## src/rtl/direction_keypad_pkg.sv

```systemverilog
// rtl/direction_keypad_pkg.sv - shared direction codes, button indices and press priority
package direction_keypad_pkg;

    localparam int NUM_DIRS  = 4;
    localparam int NUM_CHANS = 5;

    // Bit positions of the direction buttons on btn_raw / held.
    localparam int BTN_UP    = 0;
    localparam int BTN_DOWN  = 1;
    localparam int BTN_LEFT  = 2;
    localparam int BTN_RIGHT = 3;

    // The start button rides on the debounce channel after the directions.
    localparam int CHAN_START = 4;

    // One-hot movement codes understood by the snake movement logic.
    typedef enum logic [3:0] {
        DIR_NONE  = 4'd0,
        DIR_UP    = 4'd1,
        DIR_DOWN  = 4'd2,
        DIR_LEFT  = 4'd4,
        DIR_RIGHT = 4'd8
    } dir_code_t;

    // Fixed priority UP > DOWN > LEFT > RIGHT. Losing presses are dropped.
    function automatic dir_code_t prio_select(input logic [NUM_DIRS-1:0] rises);
        if (rises[BTN_UP])    return DIR_UP;
        if (rises[BTN_DOWN])  return DIR_DOWN;
        if (rises[BTN_LEFT])  return DIR_LEFT;
        if (rises[BTN_RIGHT]) return DIR_RIGHT;
        return DIR_NONE;
    endfunction

endpackage

```

## src/rtl/direction_keypad_button_debounce.sv

```systemverilog
// rtl/direction_keypad_button_debounce.sv - synchroniser, debounce counter and press detect for one button
//   clk   : system clock
//   reset : asynchronous active-low reset
//   raw   : asynchronous active-high button input
//   level : debounced button level (registered)
//   rise  : high during the cycle whose clock edge flips level 0->1
module button_debounce
    import direction_keypad_pkg::*;
#(
    parameter int DEBOUNCE_CYCLES = 50000,
    parameter int CNT_W           = 16
) (
    input  logic clk,
    input  logic reset,
    input  logic raw,
    output logic level,
    output logic rise
);

    localparam logic [CNT_W-1:0] CNT_LAST = CNT_W'(DEBOUNCE_CYCLES - 1);

    logic             s1;
    logic             s2;
    logic [CNT_W-1:0] cnt;
    logic             flip;

    // flip and rise depend only on flops, so the consumer can register the
    // press on the same edge that updates level without any input-to-output path.
    assign flip = (s2 != level) && (cnt == CNT_LAST);
    assign rise = flip && !level;

    always_ff @(posedge clk or negedge reset) begin
        if (!reset) begin
            s1    <= 1'b0;
            s2    <= 1'b0;
            cnt   <= '0;
            level <= 1'b0;
        end else begin
            s1 <= raw;
            s2 <= s1;
            // Any agreement between s2 and level restarts the qualification window.
            if (s2 == level) begin
                cnt <= '0;
            end else if (flip) begin
                level <= ~level;
                cnt   <= '0;
            end else begin
                cnt <= cnt + 1'b1;
            end
        end
    end

endmodule

```

## src/rtl/direction_keypad.sv

```systemverilog
// rtl/direction_keypad.sv - debounced direction/start keypad front end for the snake game
//   clk       : system clock
//   reset     : asynchronous active-low reset
//   btn_raw   : raw direction buttons [0]=up [1]=down [2]=left [3]=right
//   start_raw : raw start button
//   movement  : one-cycle one-hot direction code per press, 0 when idle
//   start     : one-cycle pulse per debounced start press
//   held      : debounced level of each direction button
//   last_dir  : most recent non-zero movement code
module direction_keypad
    import direction_keypad_pkg::*;
#(
    parameter int DEBOUNCE_CYCLES = 50000,
    parameter int CNT_W           = 16
) (
    input  logic       clk,
    input  logic       reset,
    input  logic [3:0] btn_raw,
    input  logic       start_raw,
    output logic [3:0] movement,
    output logic       start,
    output logic [3:0] held,
    output logic [3:0] last_dir
);

    logic [NUM_CHANS-1:0] raw_all;
    logic [NUM_CHANS-1:0] level;
    logic [NUM_CHANS-1:0] rise;
    dir_code_t            next_move;

    assign raw_all = {start_raw, btn_raw};

    for (genvar i = 0; i < NUM_CHANS; i++) begin : g_chan
        button_debounce #(
            .DEBOUNCE_CYCLES (DEBOUNCE_CYCLES),
            .CNT_W           (CNT_W)
        ) u_debounce (
            .clk   (clk),
            .reset (reset),
            .raw   (raw_all[i]),
            .level (level[i]),
            .rise  (rise[i])
        );
    end

    assign held      = level[NUM_DIRS-1:0];
    assign next_move = prio_select(rise[NUM_DIRS-1:0]);

    always_ff @(posedge clk or negedge reset) begin
        if (!reset) begin
            movement <= DIR_NONE;
            start    <= 1'b0;
            last_dir <= DIR_NONE;
        end else begin
            movement <= next_move;
            // A start press is only taken from the released state.
            start    <= rise[CHAN_START] && !level[CHAN_START];
            if (next_move != DIR_NONE) begin
                last_dir <= next_move;
            end
        end
    end

endmodule

```

## config.mk

```make
export PLATFORM = asap7
export DESIGN_NAME = direction_keypad
export DESIGN_NICKNAME = d
export VERILOG_FILES = /design/src/rtl/direction_keypad_pkg.sv /design/src/rtl/direction_keypad_button_debounce.sv /design/src/rtl/direction_keypad.sv
export SDC_FILE = /design/constraint.sdc
export NUM_CORES = 1
export LEC_CHECK = 0
export ABC_AREA = 1
export ABC_CLOCK_PERIOD_IN_PS = 190
export BUFFER_PORTS_ARGS = -buffer_cell BUFx3_ASAP7_75t_R
export CAP_MARGIN = 10
export CORE_MARGIN = 2.5
export CORE_UTILIZATION = 45
export CORNER = BC
export CTS_CLUSTER_DIAMETER = 5
export CTS_CLUSTER_SIZE = 24
export DETAILED_ROUTE_END_ITERATION = 16
export GPL_TIMING_DRIVEN = 0
export PLACE_DENSITY_LB_ADDON = 0.3
export SLEW_MARGIN = 25
export SYNTH_ARGS = -nofsm -noshare
export SYNTH_HDL_FRONTEND = slang
export SYNTH_HIERARCHICAL = 1
export SYNTH_MINIMUM_KEEP_SIZE = 0
export SYNTH_SLANG_ARGS = --single-unit
```

## constraint.sdc

```tcl
# times in ps, capacitances in fF
create_clock -name clk -period 190 [get_ports clk]
set_input_delay 28.5 -clock clk [delete_from_list [all_inputs] [get_ports clk]]
set_output_delay 28.5 -clock clk [all_outputs]
set_load 0.5 [all_outputs]
```

==> Yosys cells after proc, flatten, opt, wreduce, memory -nomap -nowiden <==
Index checks and enable logic that the tools add are counted.
{ "op_classes": {"add_sub_neg": 5, "n_eq_ne": 15, "muxes": 28, "n_bitwise": 10, "n_reduce_logical": 22} }
{ "ops": {"columns": ["op", "count"], "rows": [
  ["two-way mux 16 bit", 10],
  ["adder 16 x 1 -> 16 bit (second input constant)", 5],
  ["equality test 16 bit (second input constant)", 5],
  ["two-way mux 4 bit", 8],
  ["logical AND 1 bit", 11],
  ["two-way mux 1 bit", 10],
  ["NOT 1 bit", 10],
  ["AND reduction 2 bit", 5],
  ["equality test 1 bit", 5],
  ["zero test 1 bit", 5],
  ["!= test 1 bit", 5],
  ["nonzero test 4 bit", 1]
]} }
{ "totals": {"register_bits": 104, "inputBits": 7, "wordCells": 103} }

==> Depth between registers and ports, before layout <==
Gate-level depths: netlist of the first run.
{ "depth": {"ltp_word": 15, "mapped_depth": 8, "ltp_nobuf": 7} }

==> Modules after synthesis <==
Netlist of the first run, hierarchy kept.
{ "modules_own_cells": {"columns": ["module", "n_inst", "cells_each", "area_per_inst_um2"], "rows": [
  ["button_debounce", 5, 120, 16.957],
  ["direction_keypad", 1, 42, 5.934]
]} }

==> Worst setup path after synthesis of the first run <==
Ideal clock, no wire load.
{ "synth_timing": {"path_type": "register to register", "start": "reg g_chan[0].u_debounce.cnt[0]", "end": "reg movement[3]", "t_arrival_ps": 157.7, "required_time_ps": 175.2, "slack_ps": 17.5, "path_stages_with_launch": 7, "path_buffers": 0, "synth_period_minus_slack_ps": 172.5, "cell_sequence": "DFFASRHQNx1 NOR2x2 AND2x2 NAND3x1 NOR3x1 NOR2x2 AND3x2"} }
{ "synth_via": {"elab_chain_cells": 5} }
{ "synth_rtl": {"columns": ["element", "line_no", "rtl"], "rows": [
  ["start: declaration", "direction_keypad_button_debounce.sv:24", "logic [CNT_W-1:0] cnt;"],
  ["start signal: assignment", "direction_keypad_button_debounce.sv:48", "cnt <= cnt + 1'b1;"],
  ["equality test 16 bit", "direction_keypad_button_debounce.sv:29", "assign flip = (s2 != level) && (cnt == CNT_LAST);"],
  ["logical AND 1 bit", "direction_keypad_button_debounce.sv:29", null],
  ["logical AND 1 bit", "direction_keypad_button_debounce.sv:30", "assign rise = flip && !level;"],
  ["two-way mux 1 bit", "direction_keypad_pkg.sv:27", "if (rises[BTN_UP]) return DIR_UP;"],
  ["two-way mux 4 bit", "direction_keypad_pkg.sv:28", "if (rises[BTN_DOWN]) return DIR_DOWN;"],
  ["net next_move[3]", "direction_keypad.sv:29", "dir_code_t next_move;"],
  ["end signal: assignment", "direction_keypad.sv:55", "movement <= next_move;"],
  ["end: declaration", "direction_keypad.sv:20", "output logic [3:0] movement,"]
]} }
The timed path passes the listed nets, and every way through them passes these cells.
A chain may end at the register's enable or synchronous reset.

==> Worst setup path in the final report of the first run <==
{ "layout_timing": {"start": "reg g_chan[0].u_debounce.cnt[2]", "end": "reg movement[3]"} }
The elaborated chain is that of the path after synthesis.

==> results.toml, run 1 <==
[global_route]
grtUsageTotal_pct = 4.87
grt_pass1_vias = 5287
overflow = 0
grt_max_degree = 46
grt_pass1_wl_um = 2440

[synthesis]
yosysTopAreaCell = "DFFASRHQNx1"
synthAdderAreaFrac_pct = 0
ys_ff_latch = 104
synth_commonest_cells = "NOR2x1, DFFASRHQNx1, NAND2x1, INVx1"
synth_comb_area_leader = "simple AND/OR/NAND/NOR gates"
synth_compound_area_share_pct = 8.21
yosysMostFrequentCell = "NOR2x1"
synth-simple-area-share_pct = 36.8
ys_types = 24
avgSynthCellArea_um2 = 0.141
synth_cells = 642
synth_top_area_share_pct = 43.5
netlist_area_um2 = 90.7
synthArstFlopShare_pct = 100
synth_flop_cell = "DFFASRHQNx1"
ys_top_cells_by_area = "DFFASRHQNx1, NOR2x1, NAND2x1"
synth-xor-area-share_pct = 6.19
ys_warn_count = 37
seq_area_frac_synth_pct = 43.5

[worst_setup_path]
cp-start-kind = "flip-flop"
reg2reg_depth = 6
crit_fanout = 3
rr_startpoint = "g_chan[0].u_debounce/cnt[2]"
crit_start = "g_chan[0].u_debounce/cnt[2]"
crit_required_ps = 226
r2r_setup_slack_ps = 5
worstSetupEndpointType = "flip-flop"
crit_type = "reg2reg"
worstPathArrival_ps = 221
regToRegEndpoint = "movement[3]"
endpoint = "movement[3]"

[clocking]
cts.path.max_buffers = 2
clock_latency_ps = 51
htreeDepth = 3
cts.clk_slew.worst_paths_ps = 24
cts_tree = "built"
clock-sinks = 104
cts_buffers = 9
cts-root-buf = "BUFx4"

[worst_hold_path]
min_path_type = "in2reg"
hold_depth = 4

[final_layout]
finalInstanceArea_um2 = 104
layout.nets = 806
layoutNonFillerInstCount = 906
drive_gt1_share_pct = 22.3
area_growth_pct = 15.2
antenna_cells = 0

[placement]
place_hpwl_um = 1070
place.gp.congestion = 0.564
port_buffers = 19
placedCellCount = 863
placed_area_um2 = 100
dpl_worst_slack_ps = 5.13

[sta]
maxSlewViolCount = 0
final.setup_skew_ps = 4.68
setup_viol = 0
fmax_mhz = 5400
slew_headroom_pct = 81.0
setup_slack_ps = 4.76
period_share_pct = 97.5
fin_crit_ps = 185
hold_viol_final = 0
tightest_slew_ps = 60.9
setup_tns_ps = 0

[power_and_ir_drop]
peakVddDrop_mv = 3.82
power_mw = 1.14
p_leak_nw = 48.7
powerDensity_mw_per_mm2 = 10900

[floorplan]
pin_count = 20
num_rows = 51
die_h_um = 19.2
start_util_pct = 46.6
die-width_um = 19.2
core_um2 = 195
dieArea_um2 = 369

[outcome]
status = "finished, final reports clean"

[routing]
route.detailed.drc = 0
wire_per_inst_um = 1.55
dr.pass1.iters = 2
drtAntennaViolNets = 0
drt_iter0_markers = 157
vias_per_cell = 6.01
wl_um = 1400
vias = 5448

[flow_run]
maxCapViolations = 0
[critical path, cell delays in order, from the launching register on]
cell and delay, ps:
DFFASRHQNx1 52, NOR2x1 19, AND2x4 19, NAND3x1 14
NOR3x1 22, NOR2x2 19, AND3x2 24
[where the power goes]
group	switching (mW)	internal, mW	leakage (nW)
Sequential	0.0126	0.490	10.7
Combinational	0.0732	0.0382	36.4
Clock	0.274	0.253	1.69
[routing by layer]
layer	vias to the layer above	wire, um	track usage [%]
M3	161	700	9.71
M2	3068	607	11.5
M1	2194	-	-
M5	0	27	1.32
M7	-	0	0
M4	25	67	1.11
M6	0	0	0
[kinds of logic after synthesis]
| kind of cell | Yosys count |
|---|---|
| AND/OR/NAND/NOR | 338 |
| flip-flops | 104 |
| buffers and inverters | 95 |
| AO/OA/AOI/OAI | 64 |
| XOR/XNOR | 35 |
| other | 6 |
[cell type report]
type / instances / area (um^2)
tie: 104 / 4.55
fill: 970 / 90.4
multi-input combinational: 437 / 46.5
buffer: 9 / 0.729
inverter: 86 / 3.85
clock buffer: 13 / 1.79
timing repair buffer: 48 / 4.40
clock inverter: 3 / 0.233
sequential: 104 / 39.4
tap: 102 / 2.97
[through the flow]
stage | hold slack (ps) | utilization, %
detailed placement | 28.8 | 51.5
floorplan | 11.6 | -
global route | 7.21 | 53.6
global placement | 28.8 | 51.1
finish | 9.53 | 53.6
CTS | 7.26 | 53.2
[cells in the final DEF (no fill, tap or decap)]
| cell | n |
|---|---|
| BUFx3 | 33 |
| AND2x2 | 29 |
| NOR3x1 | 10 |
| AND4x1 | 15 |
| XOR2x2 | 30 |
| AOI211x1 | 6 |
| AND3x1 | 25 |
| DFFASRHQNx1 | 104 |
| BUFx16f | 2 |
| INVx1 | 80 |
| AND2x4 | 1 |
| BUFx4 | 9 |
| INVx3 | 2 |
| XNOR2x2 | 5 |
| NOR2x2 | 17 |
| NAND2x2 | 7 |
| BUFx8 | 1 |
| OA21x2 | 5 |
| BUFx2 | 22 |
| AOI21x1 | 30 |
| NAND2x1 | 97 |
| INVx4 | 1 |
| NAND3x1 | 20 |
| NOR2x1 | 111 |
| AND3x2 | 1 |
| OAI21x1 | 13 |
| OR2x2 | 5 |
| TIEHIx1 | 104 |
| BUFx12 | 3 |
| INVx2 | 6 |
| AO21x1 | 10 |
[repair_timing]
item	4_1_cts	5_1_grt
hold buffers	18	0
setup buffers	0	9
endpoints found under the setup margin	0	5
endpoints found under the hold margin	23	0
resized for setup	0	1
[worst min-delay path by stage]
stage	end	from	slack, ps
global placement	g_chan[1].u_debounce/s1	btn_raw[1]	29
global route	g_chan[2].u_debounce/s1	btn_raw[2]	7
floorplan	g_chan[0].u_debounce/cnt[0]	reset	12
finish	g_chan[1].u_debounce/s1	btn_raw[1]	10
detailed placement	g_chan[2].u_debounce/s1	btn_raw[2]	29
CTS	g_chan[1].u_debounce/s1	btn_raw[1]	7
[sequential cells by signal, summed over array words and instances, names as in the netlist]
| signal | flops |
|---|---|
| g_chan.u_debounce/level | 5 |
| last_dir | 4 |
| start | 1 |
| g_chan.u_debounce/cnt | 80 |
| movement | 4 |
| g_chan.u_debounce/s1 | 5 |
| g_chan.u_debounce/s2 | 5 |
Power figures use the tool's default switching activity.
==> run 2, diff against run 1 <==
Settings changed: CELL_PAD_IN_SITES_DETAIL_PLACEMENT set to 0, CELL_PAD_IN_SITES_GLOBAL_PLACEMENT set to 1.
==> results.toml, run 2 (synthesis results as in run 1) <==
[worst_setup_path]
crit_family = "simple AND/OR/NAND/NOR gates"
crit_type = "reg2reg"
crit_cells = 5
crit_fanout = 10
crit_start = "g_chan[0].u_debounce/level"
slowest_delay_ps = 47
r2r_setup_slack_ps = 6
cp_num_buf_inv = 0
crit_chain = "XOR2x2 > NAND3x1 > NOR3x1 > NOR2x2 > AND3x2"
crit_required_ps = 226
cp-start-kind = "flip-flop"
worstPathArrival_ps = 220
slowest_stage = "DFFASRHQNx1"
reg2reg_depth = 5
regToRegEndpoint = "movement[3]"
endpoint = "movement[3]"
worstSetupEndpointType = "flip-flop"
rr_startpoint = "g_chan[0].u_debounce/level"

[routing]
drt_iter0_markers = 84
wire_per_inst_um = 1.58
dr.pass1.iters = 3
vias_per_cell = 6.11
drtAntennaViolNets = 0
wl_um = 1440
route.detailed.drc = 0
vias = 5539

[final_layout]
final_util_pct = 53.4
drive_gt1_share_pct = 22.3
area_growth_pct = 14.8
mostFrequentLayoutCell = "NOR2x1"
regMostFlops = "g_chan.u_debounce/cnt"
antenna_cells = 0
fillerInstances = 1043
largest_reg_flops = 80
layout.nets = 806
layout_common_cells = "NOR2x1, DFFASRHQNx1, TIEHIx1"

[sta]
setup_tns_ps = 0
fin_crit_ps = 184
maxSlewViolCount = 0
slew_headroom_pct = 75.1
rsz0062_at_grt = "false"
final.setup_skew_ps = 3.75
tightest_slew_ps = 79.7
period_share_pct = 96.7
hold_viol_final = 0
setup_viol = 0
fmax_mhz = 5440

[floorplan]
start_util_pct = 46.6
die_h_um = 19.2
pin_count = 20
num_rows = 51
die-width_um = 19.2
dieArea_um2 = 369
core_um2 = 195

[clocking]
cts-root-buf = "BUFx4"
htreeDepth = 3
cts.clk_slew.worst_paths_ps = 22
clock_latency_ps = 49
cts.path.max_buffers = 2
cts_tree = "built"
cts_buffers = 9
clock-sinks = 104

[worst_hold_path]
min_path_type = "in2async"

[global_route]
grt_pass1_vias = 5352
grtUsageTotal_pct = 4.97
overflow = 0
grt_max_degree = 45
grt_pass1_wl_um = 2480

[power_and_ir_drop]
peakVddDrop_mv = 4.99
p_leak_nw = 48.4
power_mw = 1.07
powerDensity_mw_per_mm2 = 10300

[placement]
port_buffers = 19
place_hpwl_um = 1090
place.gp.congestion = 0.552

[outcome]
status = "finished, final reports clean"

[flow_run]
maxCapViolations = 0
run 2: changes by cell type in the layout (fill, tap and decap cells not counted):
cell | previous run | this run
BUFx3 | 33 | 32
BUFx12 | 3 | 1
BUFx2 | 22 | 26
INVx4 | 1 | 0
run 2: cell type report:
class	count	area, um^2	share of cell area (%)
multi-input cells	437	46.5	44.7
flip-flops and latches	104	39.4	37.9
well taps	102	2.97	2.86
plain buffers	9	0.729	0.700
repair buffers	48	4.39	4.22
clock inverters	2	0.146	0.140
inverters	86	3.85	3.70
clock buffers	14	1.55	1.48
tie cells	104	4.55	4.37
run 2: worst min-delay path by stage:
stage	start	slack, ps	to	depth (start not counted)
after CTS	reset	6	g_chan[4].u_debounce/cnt[13]	4
after floorplan	reset	12	g_chan[0].u_debounce/cnt[0]	0
after global routing	reset	6	g_chan[4].u_debounce/cnt[13]	4
after detailed placement	start_raw	29	g_chan[4].u_debounce/s1	1
final	reset	8	g_chan[4].u_debounce/cnt[13]	4
after global placement	btn_raw[1]	29	g_chan[1].u_debounce/s1	1
run 2: what timing repair did:
item / CTS / global route
hold buffers: 19 / 0
hold endpoints to repair: 35 / 0
gates resized for setup: 0 / 1
endpoints found under the setup margin: 0 / 4
setup buffers: 0 / 8
run 2: through the flow:
stage          area [um^2]  std cells  setup WS [ps]  hold slack [ps]
6_report               104        906           6.33             7.67
2_1_floorplan         95.0        740           17.5             11.6
4_1_cts                103        898           2.10             6.46
3_5_place_dp           100        863           5.66             28.8
3_3_place_gp          99.6        861           7.46             28.8
5_1_grt                104        906           1.64             5.93
run 2: worst register-to-register path: stages (launching register included):
cell	delay, ps
DFFASRHQNx1	47
XOR2x2	37
NAND3x1	21
NOR3x1	21
NOR2x2	20
AND3x2	25
run 2: routing by layer:
metal	wire length, um	GRT usage [%]	part of all wire [%]
M7	0	0	0
M5	22	0.870	1.5
M4	81	1.56	5.6
M6	0	0	0
M2	597	11.2	42
M3	735	10.4	51
run 2: report_power, final:
part / switching [mW] / internal [mW] / leakage [nW]
logic: 0.0731 / 0.0368 / 36.5
registers: 0.0125 / 0.490 / 10.7
clock network: 0.263 / 0.198 / 1.29
